### src/rtl/line_printer.sv
// Buffered line printer: accepts bytes over the TR/RDY strobe handshake, queues them
// in a small FIFO and prints one every PRINT_CYCLES+1 cycles, tracking column and line.
module line_printer #(
  parameter int unsigned DEPTH        = 4,
  parameter int unsigned PRINT_CYCLES = 13,
  parameter int unsigned LINE_WIDTH   = 80
) (
  input  logic                     CLK,
  input  logic                     RSTn,
  input  logic                     TR,
  input  logic [7:0]               PD,
  output logic                     RDY,
  output logic [7:0]               data,
  output logic                     data_valid,
  output logic                     line_done,
  output logic [7:0]               col,
  output logic [15:0]              line_count,
  output logic                     busy,
  output logic [$clog2(DEPTH):0]   fifo_level
);

  localparam int unsigned AW    = $clog2(DEPTH);
  localparam int unsigned LVL_W = AW + 1;
  localparam int unsigned CNT_W = (PRINT_CYCLES > 1) ? $clog2(PRINT_CYCLES) : 1;

  typedef enum logic {IN_ACCEPT, IN_WAIT_LOW} in_state_e;
  typedef enum logic {ENG_IDLE, ENG_PRINT}    eng_state_e;

  in_state_e        in_q, in_d;
  eng_state_e       eng_q, eng_d;
  logic [7:0]       mem_q [DEPTH];
  logic [AW-1:0]    wr_ptr_q, wr_ptr_d;
  logic [AW-1:0]    rd_ptr_q, rd_ptr_d;
  logic [LVL_W-1:0] level_q, level_d;
  logic [CNT_W-1:0] cnt_q, cnt_d;
  logic [7:0]       byte_q, byte_d;
  logic [7:0]       data_q, data_d;
  logic [7:0]       col_q, col_d;
  logic [15:0]      line_count_q, line_count_d;
  logic             rdy_q, rdy_d;
  logic             dv_q, dv_d;
  logic             ld_q, ld_d;
  logic             busy_q, busy_d;
  logic             push_c, pop_c, full_c;

  assign full_c = (level_q == LVL_W'(DEPTH));

  // State and output registers
  always_ff @(posedge CLK or negedge RSTn) begin
    if (!RSTn) begin
      in_q         <= IN_ACCEPT;
      eng_q        <= ENG_IDLE;
      wr_ptr_q     <= '0;
      rd_ptr_q     <= '0;
      level_q      <= '0;
      cnt_q        <= '0;
      byte_q       <= '0;
      data_q       <= '0;
      col_q        <= '0;
      line_count_q <= '0;
      rdy_q        <= 1'b1;
      dv_q         <= 1'b0;
      ld_q         <= 1'b0;
      busy_q       <= 1'b0;
    end else begin
      in_q         <= in_d;
      eng_q        <= eng_d;
      wr_ptr_q     <= wr_ptr_d;
      rd_ptr_q     <= rd_ptr_d;
      level_q      <= level_d;
      cnt_q        <= cnt_d;
      byte_q       <= byte_d;
      data_q       <= data_d;
      col_q        <= col_d;
      line_count_q <= line_count_d;
      rdy_q        <= rdy_d;
      dv_q         <= dv_d;
      ld_q         <= ld_d;
      busy_q       <= busy_d;
    end
  end

  // FIFO storage; stale entries are harmless because the pointers are reset
  always_ff @(posedge CLK) begin
    if (push_c) begin
      mem_q[wr_ptr_q] <= PD;
    end
  end

  // Input handshake, print engine, FIFO bookkeeping and position tracking
  always_comb begin
    in_d         = in_q;
    eng_d        = eng_q;
    wr_ptr_d     = wr_ptr_q;
    rd_ptr_d     = rd_ptr_q;
    level_d      = level_q;
    cnt_d        = cnt_q;
    byte_d       = byte_q;
    data_d       = data_q;
    col_d        = col_q;
    line_count_d = line_count_q;
    dv_d         = 1'b0;
    ld_d         = 1'b0;
    push_c       = 1'b0;
    pop_c        = 1'b0;

    unique case (in_q)
      IN_ACCEPT: begin
        if (TR && !full_c) begin
          push_c = 1'b1;
          in_d   = IN_WAIT_LOW;
        end
      end
      IN_WAIT_LOW: begin
        if (!TR) begin
          in_d = IN_ACCEPT;
        end
      end
    endcase

    unique case (eng_q)
      ENG_IDLE: begin
        if (level_q != '0) begin
          pop_c  = 1'b1;
          byte_d = mem_q[rd_ptr_q];
          cnt_d  = CNT_W'(PRINT_CYCLES - 1);
          eng_d  = ENG_PRINT;
        end
      end
      ENG_PRINT: begin
        if (cnt_q != '0) begin
          cnt_d = cnt_q - CNT_W'(1);
        end else begin
          data_d = byte_q;
          dv_d   = 1'b1;
          eng_d  = ENG_IDLE;
          // LF ends the line, CR only returns the carriage, others advance/wrap
          if (byte_q == 8'h0A) begin
            ld_d         = 1'b1;
            col_d        = '0;
            line_count_d = line_count_q + 16'd1;
          end else if (byte_q == 8'h0D) begin
            col_d = '0;
          end else if (({1'b0, col_q} + 9'd1) == 9'(LINE_WIDTH)) begin
            ld_d         = 1'b1;
            col_d        = '0;
            line_count_d = line_count_q + 16'd1;
          end else begin
            col_d = col_q + 8'd1;
          end
        end
      end
    endcase

    if (push_c) begin
      wr_ptr_d = wr_ptr_q + AW'(1);
    end
    if (pop_c) begin
      rd_ptr_d = rd_ptr_q + AW'(1);
    end

    unique case ({push_c, pop_c})
      2'b10:   level_d = level_q + LVL_W'(1);
      2'b01:   level_d = level_q - LVL_W'(1);
      default: level_d = level_q;
    endcase

    // Registered status reflects the state being entered at this edge
    rdy_d  = (in_d == IN_ACCEPT) && (level_d != LVL_W'(DEPTH));
    busy_d = (level_d != '0) || (eng_d == ENG_PRINT);
  end

  assign RDY        = rdy_q;
  assign data       = data_q;
  assign data_valid = dv_q;
  assign line_done  = ld_q;
  assign col        = col_q;
  assign line_count = line_count_q;
  assign busy       = busy_q;
  assign fifo_level = level_q;

endmodule

### config.mk
export PLATFORM = ihp-sg13g2
export DESIGN_NAME = line_printer
export DESIGN_NICKNAME = d
export VERILOG_FILES = /design/src/rtl/line_printer.sv
export SDC_FILE = /design/constraint.sdc
export NUM_CORES = 1
export LEC_CHECK = 0
export BUFFER_PORTS_ARGS = -buffer_cell sg13g2_buf_2
export CAP_MARGIN = 20
export CORE_ASPECT_RATIO = 0.5
export CORE_MARGIN = 20
export CORE_UTILIZATION = 45
export DETAILED_ROUTE_END_ITERATION = 8
export GPL_TIMING_DRIVEN = 0
export PLACE_DENSITY = 0.74
export SLEW_MARGIN = 0
export SYNTH_ARGS = -nofsm -noshare
export SYNTH_HDL_FRONTEND = slang
export SYNTH_SLANG_ARGS = --single-unit
### constraint.sdc
create_clock -name CLK -period 1.25 [get_ports CLK]
set_clock_uncertainty 0.05 [all_clocks]
set_input_delay 0.1875 -clock CLK [delete_from_list [all_inputs] [get_ports CLK]]
set_output_delay 0.1875 -clock CLK [all_outputs]
set_load 0.1 [all_outputs]
# After elaboration in Yosys (flattened, before gate mapping)
# Memories as Yosys holds them, arrays and structs flattened. A register that Yosys moved wholly into a read port is not among the register bits.
# Cells that the tools add are included.
[word_totals]
reg_bits = 49
word_cells = 76
mem_count = 1
ram_bits = 32
[op_classes]
addsub = 8
bitwise = 4
n_mux = 27
n_reduce_logical = 13
eq_ne = 10
[mem_list]
columns = ["name", "words", "width", "read_ports", "rd_clocked_by_memory_dff", "write_ports", "line", "text"]
rows = [
  ["mem_q", 4, 8, 1, 1, 1, "31", "logic [7:0] mem_q [DEPTH];"],
]
[ops]
columns = ["operator", "count"]
rows = [
  ["$mux 16", 3],
  ["$mux 8", 3],
  ["$add 16x1->16 const B", 1],
  ["$eq 8x4->1 const B", 2],
  ["$mux 1", 15],
  ["$add 8x1->9 const B", 1],
  ["$eq 9x7->1 const B", 1],
  ["$add 8x1->8 const B", 1],
  ["$mux 4", 2],
  ["$pmux 4 s2", 1],
  ["$pmux 3 s2", 1],
  ["$reduce_and 2->1", 3],
  ["$reduce_bool 3->1", 2],
  ["$add 2x1->2 const B", 2],
  ["$ne 2x2->1 const B", 2],
  ["$not 1->1", 4],
  ["$pmux 1 s2", 2],
  ["$reduce_and 4->1", 1],
  ["$reduce_bool 4->1", 1],
  ["$sub 4x1->4 const B", 1],
  ["$add 3x1->3 const B", 1],
  ["$eq 3x3->1 const B", 1],
  ["$ne 3x3->1 const B", 1],
  ["$sub 3x1->3 const B", 1],
  ["7 further kinds", 9],
]

# Depth between registers and ports, before layout
# Gate-level depths: netlist (run 1).
[logic_depth]
word_depth = 9
ltp_mapped = 7
mapped_depth_nobuf = 5

# Worst setup path after synthesis (run 1)
# Ideal clock, no wire load.
[synth_timing]
path_type = "flip-flop to flip-flop"
startpoint = "reg line_count_q[0] (netlist: line_count[0])"
endpoint = "reg line_count_q[14] (netlist: line_count[14])"
setup_time_ns = 0.138
synth_period_minus_slack_ns = 1.630
n_path_buf = 1
path_slack_ns = -0.380
arrival_ns = 1.442
stages_incl_launch_ff = 7
cell_sequence = "dfrbpq_1 > and4_1 > and4_1 > buf_4 > and3_2 > nand4_1 > xnor2_1"
[synth_between]
elab_chain_len = 4
[synth_rtl]
columns = ["element", "line", "text"]
rows = [
  ["from (decl)", "39", "logic [15:0] line_count_q, line_count_d;"],
  ["from (signal assigned)", "75", "line_count_q <= line_count_d;"],
  ["$add 16x1->16 *", "141, 147", ""],
  ["$mux 16", "144", "end else if (({1'b0, col_q} + 9'd1) == 9'(LINE_WIDTH)) begin"],
  ["$mux 16", "142", "end else if (byte_q == 8'h0D) begin"],
  ["$mux 16 *", "138", "if (byte_q == 8'h0A) begin"],
]
# Mark *: on every way between the ends. The rest lies on a longest branch, timed or not. The select of a mux whose other input is x is not followed.
# A chain may end at the register's enable or synchronous reset.

# Worst setup path in the final report (run 1)
[layout_timing]
startpoint = "reg byte_q[4], read port of mem_q"
endpoint = "reg line_count_q[13] (netlist: line_count[13])"
[layout_between]
elab_chain_len = 3
elab_cells_between_ends = 6
[layout_rtl]
columns = ["element", "line", "text"]
rows = [
  ["from (decl)", "36", "logic [7:0] byte_q, byte_d;"],
  ["$eq 8x4->1, on equally long branches", "138, 142", ""],
  ["$ne 2x2->1 (no line) / $reduce_bool 2->1 (equally long branches)", "-", ""],
  ["$reduce_and 4->1 (no line)", "-", ""],
]
# Parallel ways exist; a longest one is shown, timed or not.

==> reports/results.ini, run 1 <==
[setup_path]
start_kind = register
reg2reg_slack_ns = -0.14
cp-startpoint = byte_q[4]$_DFFE_PN0P_
endpoint = line_count[13]$_DFFE_PN0P_
cp.required_ns = 1.38
critPathMaxFanout = 8
worstPathArrival_ns = 1.52
r2r-start = byte_q[4]$_DFFE_PN0P_
reg2reg_to = line_count[13]$_DFFE_PN0P_
r2r_cells = 8
worst-setup-path-type = register to register
worstSetupEndpointType = register

[placement]
dp_cells = 418
dpl_cell_area_um2 = 8200
preCtsSetupSlack_ns = -0.392
dp_hpwl_mm = 8.36
place.gp.congestion = 0.483
io_buffers = 49

[clock_tree]
clock_latency_ns = 0.30
cts_tree = built
clockBufferDepth = 2
cts.sinks = 89
htreeDepth = 4
path_clk_slew_ns = 0.03
numCtsBuffers = 17
cts_root_buf = buf_8

[sta]
worst_pin_slew_ns = 0.273
fanout_violations = 1
setup_violations = 17
final.setup.worst_slack_ns = -0.142
rsz0062_at_grt = true
max-slew-margin-rel_pct = 89.1
max_freq_ghz = 0.718
maxSlewViolCount = 0
finalCriticalPeriod_ns = 1.39
tns_ns = -1.43
period_share_pct = 111
holdWs_ns = 0.0175
hold_viol_final = 0

[detailed_routing]
via_per_inst = 5.61
via_count = 2652
drt_pass1_iterations = 4
totalWireLength_mm = 11.9
antenna_left = 0
wire_per_inst_um = 25.2
drt_iter0_drc = 96
drc = 0

[synthesis]
synth_ff_type = dfrbpq_1
syn_area_um2 = 7320
syn_avg_cell_area_um2 = 23.1
ys_seq_elements = 89
netlist_instances = 317
ys_warn_count = 1
synth_cell_types = 35
seq_area_frac_synth_pct = 59.6

[layout]
regArea_um2 = 4390
num_antenna_cells = 0
fin_area_um2 = 9440
final_util_pct = 60.3
final_cell_mix = dfrbpq_1, buf_2, mux2_1
layout_commonest_cell = dfrbpq_1
areaGrowthSynthToFinish_pct = 29.0
multiInputGateArea_um2 = 2740
final_cells = 473
drive_above_1_share_pct = 26.8
fin_nets = 471
num-fill-cells = 775

[floorplan]
io_pins = 50
rows = 23
taps = 0
die_area_um2 = 28700
start_util_pct = 46.8
die_y_um = 130
core_area_um2 = 15600
die_w_um = 220

[grt]
antenna_found_initial = 0
gr-total-overflow = 0
grt_pass1_wl_mm = 18.4
grt_pass1_vias = 2832
grt_usage_pct = 5.66
grt_max_degree = 17

[power_and_ir_drop]
power_mw = 12.0
peakVddDrop_v = 0.00977
cellPowerDensity_nw_per_um2 = 1270
leakage_nw = 463

[run_status]
violations = max-fanout violations, negative setup slack
status = finished with violations

[job]
drv_cap = 0

[worst_hold_path]
holdPathStages = 2
hp-start = TR
hold_path.class = primary input to register

[worst max-delay path, cell delays in order, from the launching register on]
cell	delay (ns)
dfrbpq_1	0.22
nor4_2	0.15
nand4_1	0.15
a221oi_1	0.18
buf_4	0.16
buf_16	0.08
buf_16	0.07
nand3_1	0.10
xnor2_1	0.11
[cells in the mapped netlist (all sizes together), types with 4 or more instances]
cell	number	area, um2
dfrbpq	89	4360
mux2	48	875
xnor2	20	290
nand2	17	123
buf	15	203
o21ai	15	136
nand3	13	118
nor2	13	94.3
inv	12	65.3
nand4	10	109
a21oi	9	87.1
mux4	8	305
nor3	8	87.1
a22oi	4	43.4
and2	4	36.3
and3	4	50.8
nand2b	4	36.3
nor4	4	54.4
xor2	4	58.1
[worst min-delay path by stage]
stage                                            end  slack [ns]
after global routing                  in_q$_DFF_PN0_        0.01
after global placement    line_count[15]$_DFFE_PN0P_        0.22
after detailed placement  line_count[15]$_DFFE_PN0P_        0.22
after CTS                             in_q$_DFF_PN0_        0.01
after floorplan                       in_q$_DFF_PN0_        0.22
final                                 in_q$_DFF_PN0_        0.02
[kinds of logic (layout without fill, tap and decap cells)]
kind of cell              after synthesis  after routing  synth area share (%)
other                                   1             32                0.0991
buffers and inverters                  27            152                  3.67
muxes                                  56             56                  16.1
DFF                                    89             89                  59.6
and+or+nand+nor                        88             88                  11.4
xor gates and xnor gates               24             24                  4.76
AOI/OAI and AO/OA                      32             32                  4.38
[layout make-up]
type	instances	area share, %
tie cells	32	2.46
flip-flops and latches	89	46.5
plain buffers	14	2.29
clock inverters	7	0.403
clock buffers	25	8.55
inverters	12	0.692
multi-input cells	200	29.0
repair buffers	94	10.1
[flip-flops by register name, summed over array words and instances (netlist names)]
register and cells:
RDY 1, in_q 1, data 8, cnt_q 4, fifo_level 3, busy 1, col 8, wr_ptr_q 2
mem_q 32, line_done 1, rd_ptr_q 2, data_valid 1, eng_q 1, line_count 16, byte_q 8
[repair_timing]
item,CTS,global route
hold endpoints to repair,0,0
setup endpoints to repair,54,48
gates cloned,0,0
resized for setup,25,15
pin swaps,14,7
hold buffers,0,0
setup buffers,24,7
[routing by layer]
metal	wire length (um)	GRT usage (%)
Metal2	6730	14.5
Metal3	5050	8.74
Metal4	126	0
Metal5	0	0
[power by group]
| part | total, mW | switching [mW] | internal (mW) |
|---|---|---|---|
| clock network | 2.90 | 0.895 | 2.00 |
| registers | 5.76 | 0.459 | 5.30 |
| logic | 3.36 | 1.87 | 1.50 |
| total | 12.0 | 3.22 | 8.80 |
Note: power is estimated with default switching activity, not from simulation.
==> inputs of run 2 (changes only) <==
--- a/config.mk
+++ b/config.mk
@@ -5,7 +5,7 @@
 export SDC_FILE = /design/constraint.sdc
 export NUM_CORES = 1
 export LEC_CHECK = 0
-export BUFFER_PORTS_ARGS = -buffer_cell sg13g2_buf_2
+export BUFFER_PORTS_ARGS = -buffer_cell sg13g2_buf_4
 export CAP_MARGIN = 20
 export CORE_ASPECT_RATIO = 0.5
 export CORE_MARGIN = 20
==> reports/results.ini, run 2 (synthesized netlist as in run 1, its figures left out) <==
[sta]
fanout_violations = 1  ; unchanged
rsz0062_at_grt = true  ; unchanged
maxSlewViolCount = 0  ; unchanged
max-slew-margin-rel_pct = 89.9  ; was 89.1%
period_share_pct = 110  ; was 111%
tns_ns = -1.33  ; was -1.43 ns
finalCriticalPeriod_ns = 1.38  ; was 1.39 ns
worst_pin_slew_ns = 0.254  ; was 0.273 ns
final.setup.worst_slack_ns = -0.126  ; was -0.142 ns
setup_violations = 17  ; unchanged
max_freq_ghz = 0.727  ; was 0.718 GHz
hold_viol_final = 0  ; unchanged

[setup_path]
r2r_cells = 9  ; was 8
critPathBufInv = 4  ; was 3
cp_slowest_cell = dfrbpq_2  ; was dfrbpq_1
worstSetupPathDepth = 9  ; was 8
crit_family = buffers and inverters  ; was simple AND/OR/NAND/NOR gates
max_stage_delay_ns = 0.19  ; was 0.22 ns
reg2reg_to = line_count[13]$_DFFE_PN0P_  ; unchanged
worstSetupEndpointType = register  ; unchanged
start_kind = register  ; unchanged
worst-setup-path-type = register to register  ; unchanged
reg2reg_slack_ns = -0.13  ; was -0.14 ns
path_cells = buf_8, and3_1, nand4_1, a221oi_1, buf_4, buf_16, buf_16, nand3_1, xnor2_1  ; was nor4_2, nand4_1, a221oi_1, buf_4, buf_16, buf_16, nand3_1, xnor2_1
cp-startpoint = col[0]$_DFFE_PN0P_  ; was byte_q[4]$_DFFE_PN0P_
cp.required_ns = 1.38  ; about the same
r2r-start = col[0]$_DFFE_PN0P_  ; was byte_q[4]$_DFFE_PN0P_
endpoint = line_count[13]$_DFFE_PN0P_  ; unchanged
cp_common_cell = buf_16  ; unchanged
worstPathArrival_ns = 1.50  ; was 1.52 ns
critPathMaxFanout = 8  ; unchanged

[grt]
grt_pass1_wl_mm = 19.1  ; was 18.4 mm
antenna_found_initial = 0  ; unchanged
grt_usage_pct = 5.83  ; was 5.66%
gr-usage-metal3_pct = 8.89  ; was 8.74%
gr-total-overflow = 0  ; unchanged
grt_use_metal4_pct = 0  ; unchanged
grt_max_degree = 17  ; unchanged
grt_pass1_vias = 2858  ; was 2832
top_usage_layer = Metal2  ; unchanged
grt.metal2_usage_pct = 15.1  ; was 14.5%

[detailed_routing]
wire_per_inst_um = 25.5  ; was 25.2 um
via_per_inst = 5.71  ; was 5.61
drt_pass1_iterations = 4  ; unchanged
wl_metal4_um = 133  ; was 126 um
via_count = 2745  ; was 2652
metal2_length_mm = 6.92  ; was 6.73 mm
totalWireLength_mm = 12.3  ; was 11.9 mm
drt_iter0_drc = 102  ; was 96
drc = 0  ; unchanged
antenna_left = 0  ; unchanged
metal3WireLength_mm = 5.22  ; was 5.05 mm

[placement]
io_buffers = 49  ; unchanged
dp_hpwl_mm = 8.51  ; was 8.36 mm
place.gp.congestion = 0.478  ; was 0.483
dp_cells = 419  ; was 418

[clock_tree]
cts.sinks = 89  ; unchanged
clockBufferDepth = 2  ; unchanged
numCtsBuffers = 17  ; unchanged
path_clk_slew_ns = 0.03  ; about the same
cts_tree = built  ; unchanged
htreeDepth = 4  ; unchanged
clock_latency_ns = 0.30  ; about the same
cts_root_buf = buf_8  ; unchanged

[run_status]
status = finished with violations  ; unchanged
violations = max-fanout violations, negative setup slack  ; unchanged

[floorplan]
die_w_um = 220  ; unchanged
start_util_pct = 46.8  ; unchanged
taps = 0  ; unchanged
io_pins = 50  ; unchanged
rows = 23  ; unchanged
core_area_um2 = 15600  ; unchanged
die_y_um = 130  ; unchanged
die_area_um2 = 28700  ; unchanged

[worst_hold_path]
hold_path.class = primary input to register  ; unchanged

[layout]
areaGrowthSynthToFinish_pct = 33.9  ; was 29.0%
regMostFlops = mem_q  ; unchanged
drive_above_1_share_pct = 26.8  ; about the same
layout_commonest_cell = dfrbpq_1  ; unchanged
final_cell_mix = dfrbpq_1, buf_4, buf_1  ; was dfrbpq_1, buf_2, mux2_1
num_antenna_cells = 0  ; unchanged
largest_reg_flops = 32  ; unchanged
final_cells = 481  ; was 473
fin_nets = 479  ; was 471

[power_and_ir_drop]
leakage_nw = 451  ; was 463 nW
cellPowerDensity_nw_per_um2 = 1250  ; was 1270 nW/um2
peakVddDrop_v = 0.0171  ; was 0.00977 V

[job]
drv_cap = 0  ; unchanged

[run 2: cell types whose count changed in the layout (fill, tap and decap cells not counted), moves of 2 or more]
cell / before / now
dlygate4sd3_1: 0 / 2
dfrbpq_1: 74 / 71
buf_2: 60 / 9
dfrbpq_2: 15 / 18
buf_4: 5 / 53
buf_1: 40 / 48
[run 2: metrics by stage]
stage / util (%) / instance area, um2 / hold WS [ns] / worst slack (ns) / total power [mW]
2_1_floorplan: - / 7600 / 0.224 / -0.172 / 8.26
3_3_place_gp: 53.1 / 8310 / 0.224 / -0.186 / 9.01
3_5_place_dp: 54.1 / 8470 / 0.226 / -0.413 / 9.13
4_1_cts: 62.2 / 9730 / 0.0229 / -0.142 / 12.3
5_1_grt: 62.7 / 9810 / 0.0155 / -0.242 / 12.7
6_report: 62.7 / 9810 / 0.0322 / -0.126 / 12.2
[run 2: worst reg2reg max path, stage delays in order, from the launching register on]
cell	delay, ns
dfrbpq_2	0.19
buf_8	0.07
and3_1	0.11
nand4_1	0.15
a221oi_1	0.18
buf_4	0.16
buf_16	0.08
buf_16	0.07
nand3_1	0.08
xnor2_1	0.11
[run 2: area by class of cell]
cell class                      instances  area [um2]
Sequential cell                        89        4390
Clock inverter                          7        38.1
Tie cell                               32         232
Inverter                               12        65.3
Buffer                                 13         207
Clock buffer                           25         807
Timing Repair Buffer                  103        1320
Multi-Input combinational cell        200        2750
Fill cell                             745        5840
[run 2: worst min-delay path by stage]
| stage | start | end | slack (ns) | depth (start not counted) |
|---|---|---|---|---|
| 5_1_grt | TR | RDY$_DFF_PN1_ | 0.02 | 3 |
| 6_report | TR | RDY$_DFF_PN1_ | 0.03 | 3 |
| 2_1_floorplan | TR | in_q$_DFF_PN0_ | 0.22 | 1 |
| 4_1_cts | TR | RDY$_DFF_PN1_ | 0.02 | 3 |
| 3_3_place_gp | line_count[15]$_DFFE_PN0P_ | line_count[15]$_DFFE_PN0P_ | 0.22 | 1 |
| 3_5_place_dp | line_count[3]$_DFFE_PN0P_ | line_count[3]$_DFFE_PN0P_ | 0.23 | 1 |
[run 2: where the power goes]
| part | total, mW | internal (mW) | switching (mW) |
|---|---|---|---|
| Clock | 2.91 | 2.00 | 0.908 |
| Sequential | 5.79 | 5.31 | 0.478 |
| Combinational | 3.53 | 1.65 | 1.88 |
| Total | 12.2 | 8.97 | 3.26 |
[run 2: what timing repair did]
action,4_1_cts,5_1_grt
hold endpoints to repair,1,0
gates cloned,0,0
resized for setup,30,11
hold buffers,2,0
setup buffers,25,8
pin swaps,15,7
setup endpoints to repair,54,60
[run 2: routing by layer]
metal | part of all wire (%) | up-vias
Metal5 | 0 | -
Metal2 | 56 | 1219
Metal1 | - | 1490
Metal3 | 43 | 36
Metal4 | 1.1 | 0
==> inputs of run 3 (changes only) <==
==> constraint.sdc (replaced) <==
create_clock -name CLK -period 1.25 [get_ports CLK]
set_clock_uncertainty 0.05 [all_clocks]
set_input_delay 0.0625 -clock CLK [delete_from_list [all_inputs] [get_ports CLK]]
set_output_delay 0.0625 -clock CLK [all_outputs]
set_load 0.1 [all_outputs]
==> reports/results.ini, run 3 (synthesized netlist as in run 1, its figures left out) <==
[run_status]
status = finished with violations  ; unchanged
violations = max-fanout violations, negative setup slack  ; unchanged

[floorplan]
die_w_um = 220  ; unchanged
rows = 23  ; unchanged
die_area_um2 = 28700  ; unchanged
core_area_um2 = 15600  ; unchanged
io_pins = 50  ; unchanged
start_util_pct = 46.8  ; unchanged
die_y_um = 130  ; unchanged
taps = 0  ; unchanged

[grt]
grt_max_degree = 17  ; unchanged
grt_pass1_vias = 2898  ; was 2858
gr-total-overflow = 0  ; unchanged
antenna_found_initial = 0  ; unchanged
grt_pass1_wl_mm = 19.2  ; was 19.1 mm
grt_usage_pct = 5.84  ; was 5.83%

[detailed_routing]
drc = 0  ; unchanged
metal3WireLength_mm = 5.21  ; was 5.22 mm
drt_pass1_iterations = 4  ; unchanged
antenna_left = 0  ; unchanged
totalWireLength_mm = 12.3  ; about the same
via_count = 2790  ; was 2745
wl_metal4_um = 148  ; was 133 um
metal2_length_mm = 6.91  ; was 6.92 mm
via_per_inst = 5.72  ; was 5.71
drt_iter0_drc = 84  ; was 102
wire_per_inst_um = 25.1  ; was 25.5 um

[sta]
max_freq_ghz = 0.724  ; was 0.727 GHz
max-slew-margin-rel_pct = 90.0  ; was 89.9%
rsz0062_at_grt = true  ; unchanged
setup_violations = 17  ; unchanged
final.setup.worst_slack_ns = -0.132  ; was -0.126 ns
period_share_pct = 111  ; was 110%
maxSlewViolCount = 0  ; unchanged
holdWs_ns = 0.140  ; was 0.0322 ns
finalCriticalPeriod_ns = 1.38  ; about the same
hold_viol_final = 0  ; unchanged
fanout_violations = 1  ; unchanged
worst_pin_slew_ns = 0.252  ; was 0.254 ns

[layout]
layout_commonest_cell = dfrbpq_1  ; unchanged
largest_reg_flops = 32  ; unchanged
num-fill-cells = 736  ; was 745
num_antenna_cells = 0  ; unchanged
final_cell_mix = dfrbpq_1, buf_4, buf_1  ; unchanged
fin_nets = 486  ; was 479
final_util_pct = 63.4  ; was 62.7%
final_cells = 488  ; was 481
regMostFlops = mem_q  ; unchanged
drive_above_1_share_pct = 26.4  ; was 26.8%
areaGrowthSynthToFinish_pct = 35.5  ; was 33.9%

[job]
drv_cap = 0  ; unchanged

[placement]
place.gp.congestion = 0.478  ; unchanged
io_buffers = 49  ; unchanged
preCtsSetupSlack_ns = -0.413  ; unchanged
dp_hpwl_mm = 8.51  ; unchanged
dp_cells = 419  ; unchanged

[setup_path]
start_kind = register  ; unchanged
worstPathArrival_ns = 1.51  ; was 1.50 ns
worstSetupEndpointType = register  ; unchanged
critPathMaxFanout = 8  ; unchanged
cp.required_ns = 1.38  ; about the same
worst-setup-path-type = register to register  ; unchanged

[power_and_ir_drop]
power_mw = 12.2  ; about the same
peakVddDrop_v = 0.0170  ; was 0.0171 V
cellPowerDensity_nw_per_um2 = 1230  ; was 1250 nW/um2
leakage_nw = 446  ; was 451 nW

[clock_tree]
cts_root_buf = buf_8  ; unchanged
clock_latency_ns = 0.30  ; about the same
cts_tree = built  ; unchanged
path_clk_slew_ns = 0.03  ; about the same
clockBufferDepth = 2  ; unchanged
cts.sinks = 89  ; unchanged
htreeDepth = 4  ; unchanged
numCtsBuffers = 17  ; unchanged

[worst_hold_path]
hold_path.class = primary input to async pin  ; was primary input to register

## run 3: cell type report
cell class                      count  area (um2)  area share (%)
Buffer                             13         207            2.09
Sequential cell                    89        4390            44.3
Inverter                           12        65.3           0.658
Multi-Input combinational cell    200        2750            27.7
Clock buffer                       25         807            8.14
Tie cell                           32         232            2.34
Timing Repair Buffer              110        1430            14.4
Clock inverter                      7        38.1           0.384
## run 3: final timing paths
path                                                start  cells after the start                         end  slack [ns]
worst min register to register  line_count[3]$_DFFE_PN0P_                      1   line_count[3]$_DFFE_PN0P_        0.23
worst max-delay path                   col[0]$_DFFE_PN0P_                      9  line_count[13]$_DFFE_PN0P_       -0.13
min in group CLK                line_count[3]$_DFFE_PN0P_                      1   line_count[3]$_DFFE_PN0P_        0.23
worst min-delay path                                 RSTn                      3              in_q$_DFF_PN0_        0.14
worst max register to register         col[0]$_DFFE_PN0P_                      9  line_count[13]$_DFFE_PN0P_       -0.13
max in group asynchronous                            RSTn                      5     fifo_level[1]$_DFF_PN0_        0.45
## run 3: critical path, cell delays in order, from the launching register on
cell and delay [ns]:
dfrbpq_2 0.19, buf_8 0.07, and3_1 0.11, nand4_1 0.15, a221oi_1 0.18, buf_4 0.16, buf_16 0.08, buf_16 0.07
nand3_1 0.08, xnor2_1 0.11
## run 3: repair_timing
action / 4_1_cts / 5_1_grt
resized for setup: 30 / 11
hold buffers: 9 / 0
endpoints found under the setup margin: 54 / 60
pin swaps: 15 / 7
setup buffers: 25 / 8
endpoints found under the hold margin: 34 / 0
## run 3: routing by layer
layer	track usage, %	vias up	part of all wire [%]
Metal5	0	-	0
Metal4	0	0	1.2
Metal2	15.1	1242	56
Metal3	8.91	42	42
Metal1	-	1506	-
## run 3: per-stage QoR
stage               TNS, ns  area [um2]
floorplan             -2.41        7600
global placement      -2.31        8310
detailed placement    -7.44        8470
CTS                   -1.54        9840
global route          -3.57        9920
finish                -1.43        9920
## run 3: report_power, final
group / internal (mW) / total (mW) / switching (mW)
clock: 2.00 / 2.91 / 0.906
sequential: 5.31 / 5.79 / 0.478
combinational: 1.67 / 3.54 / 1.88
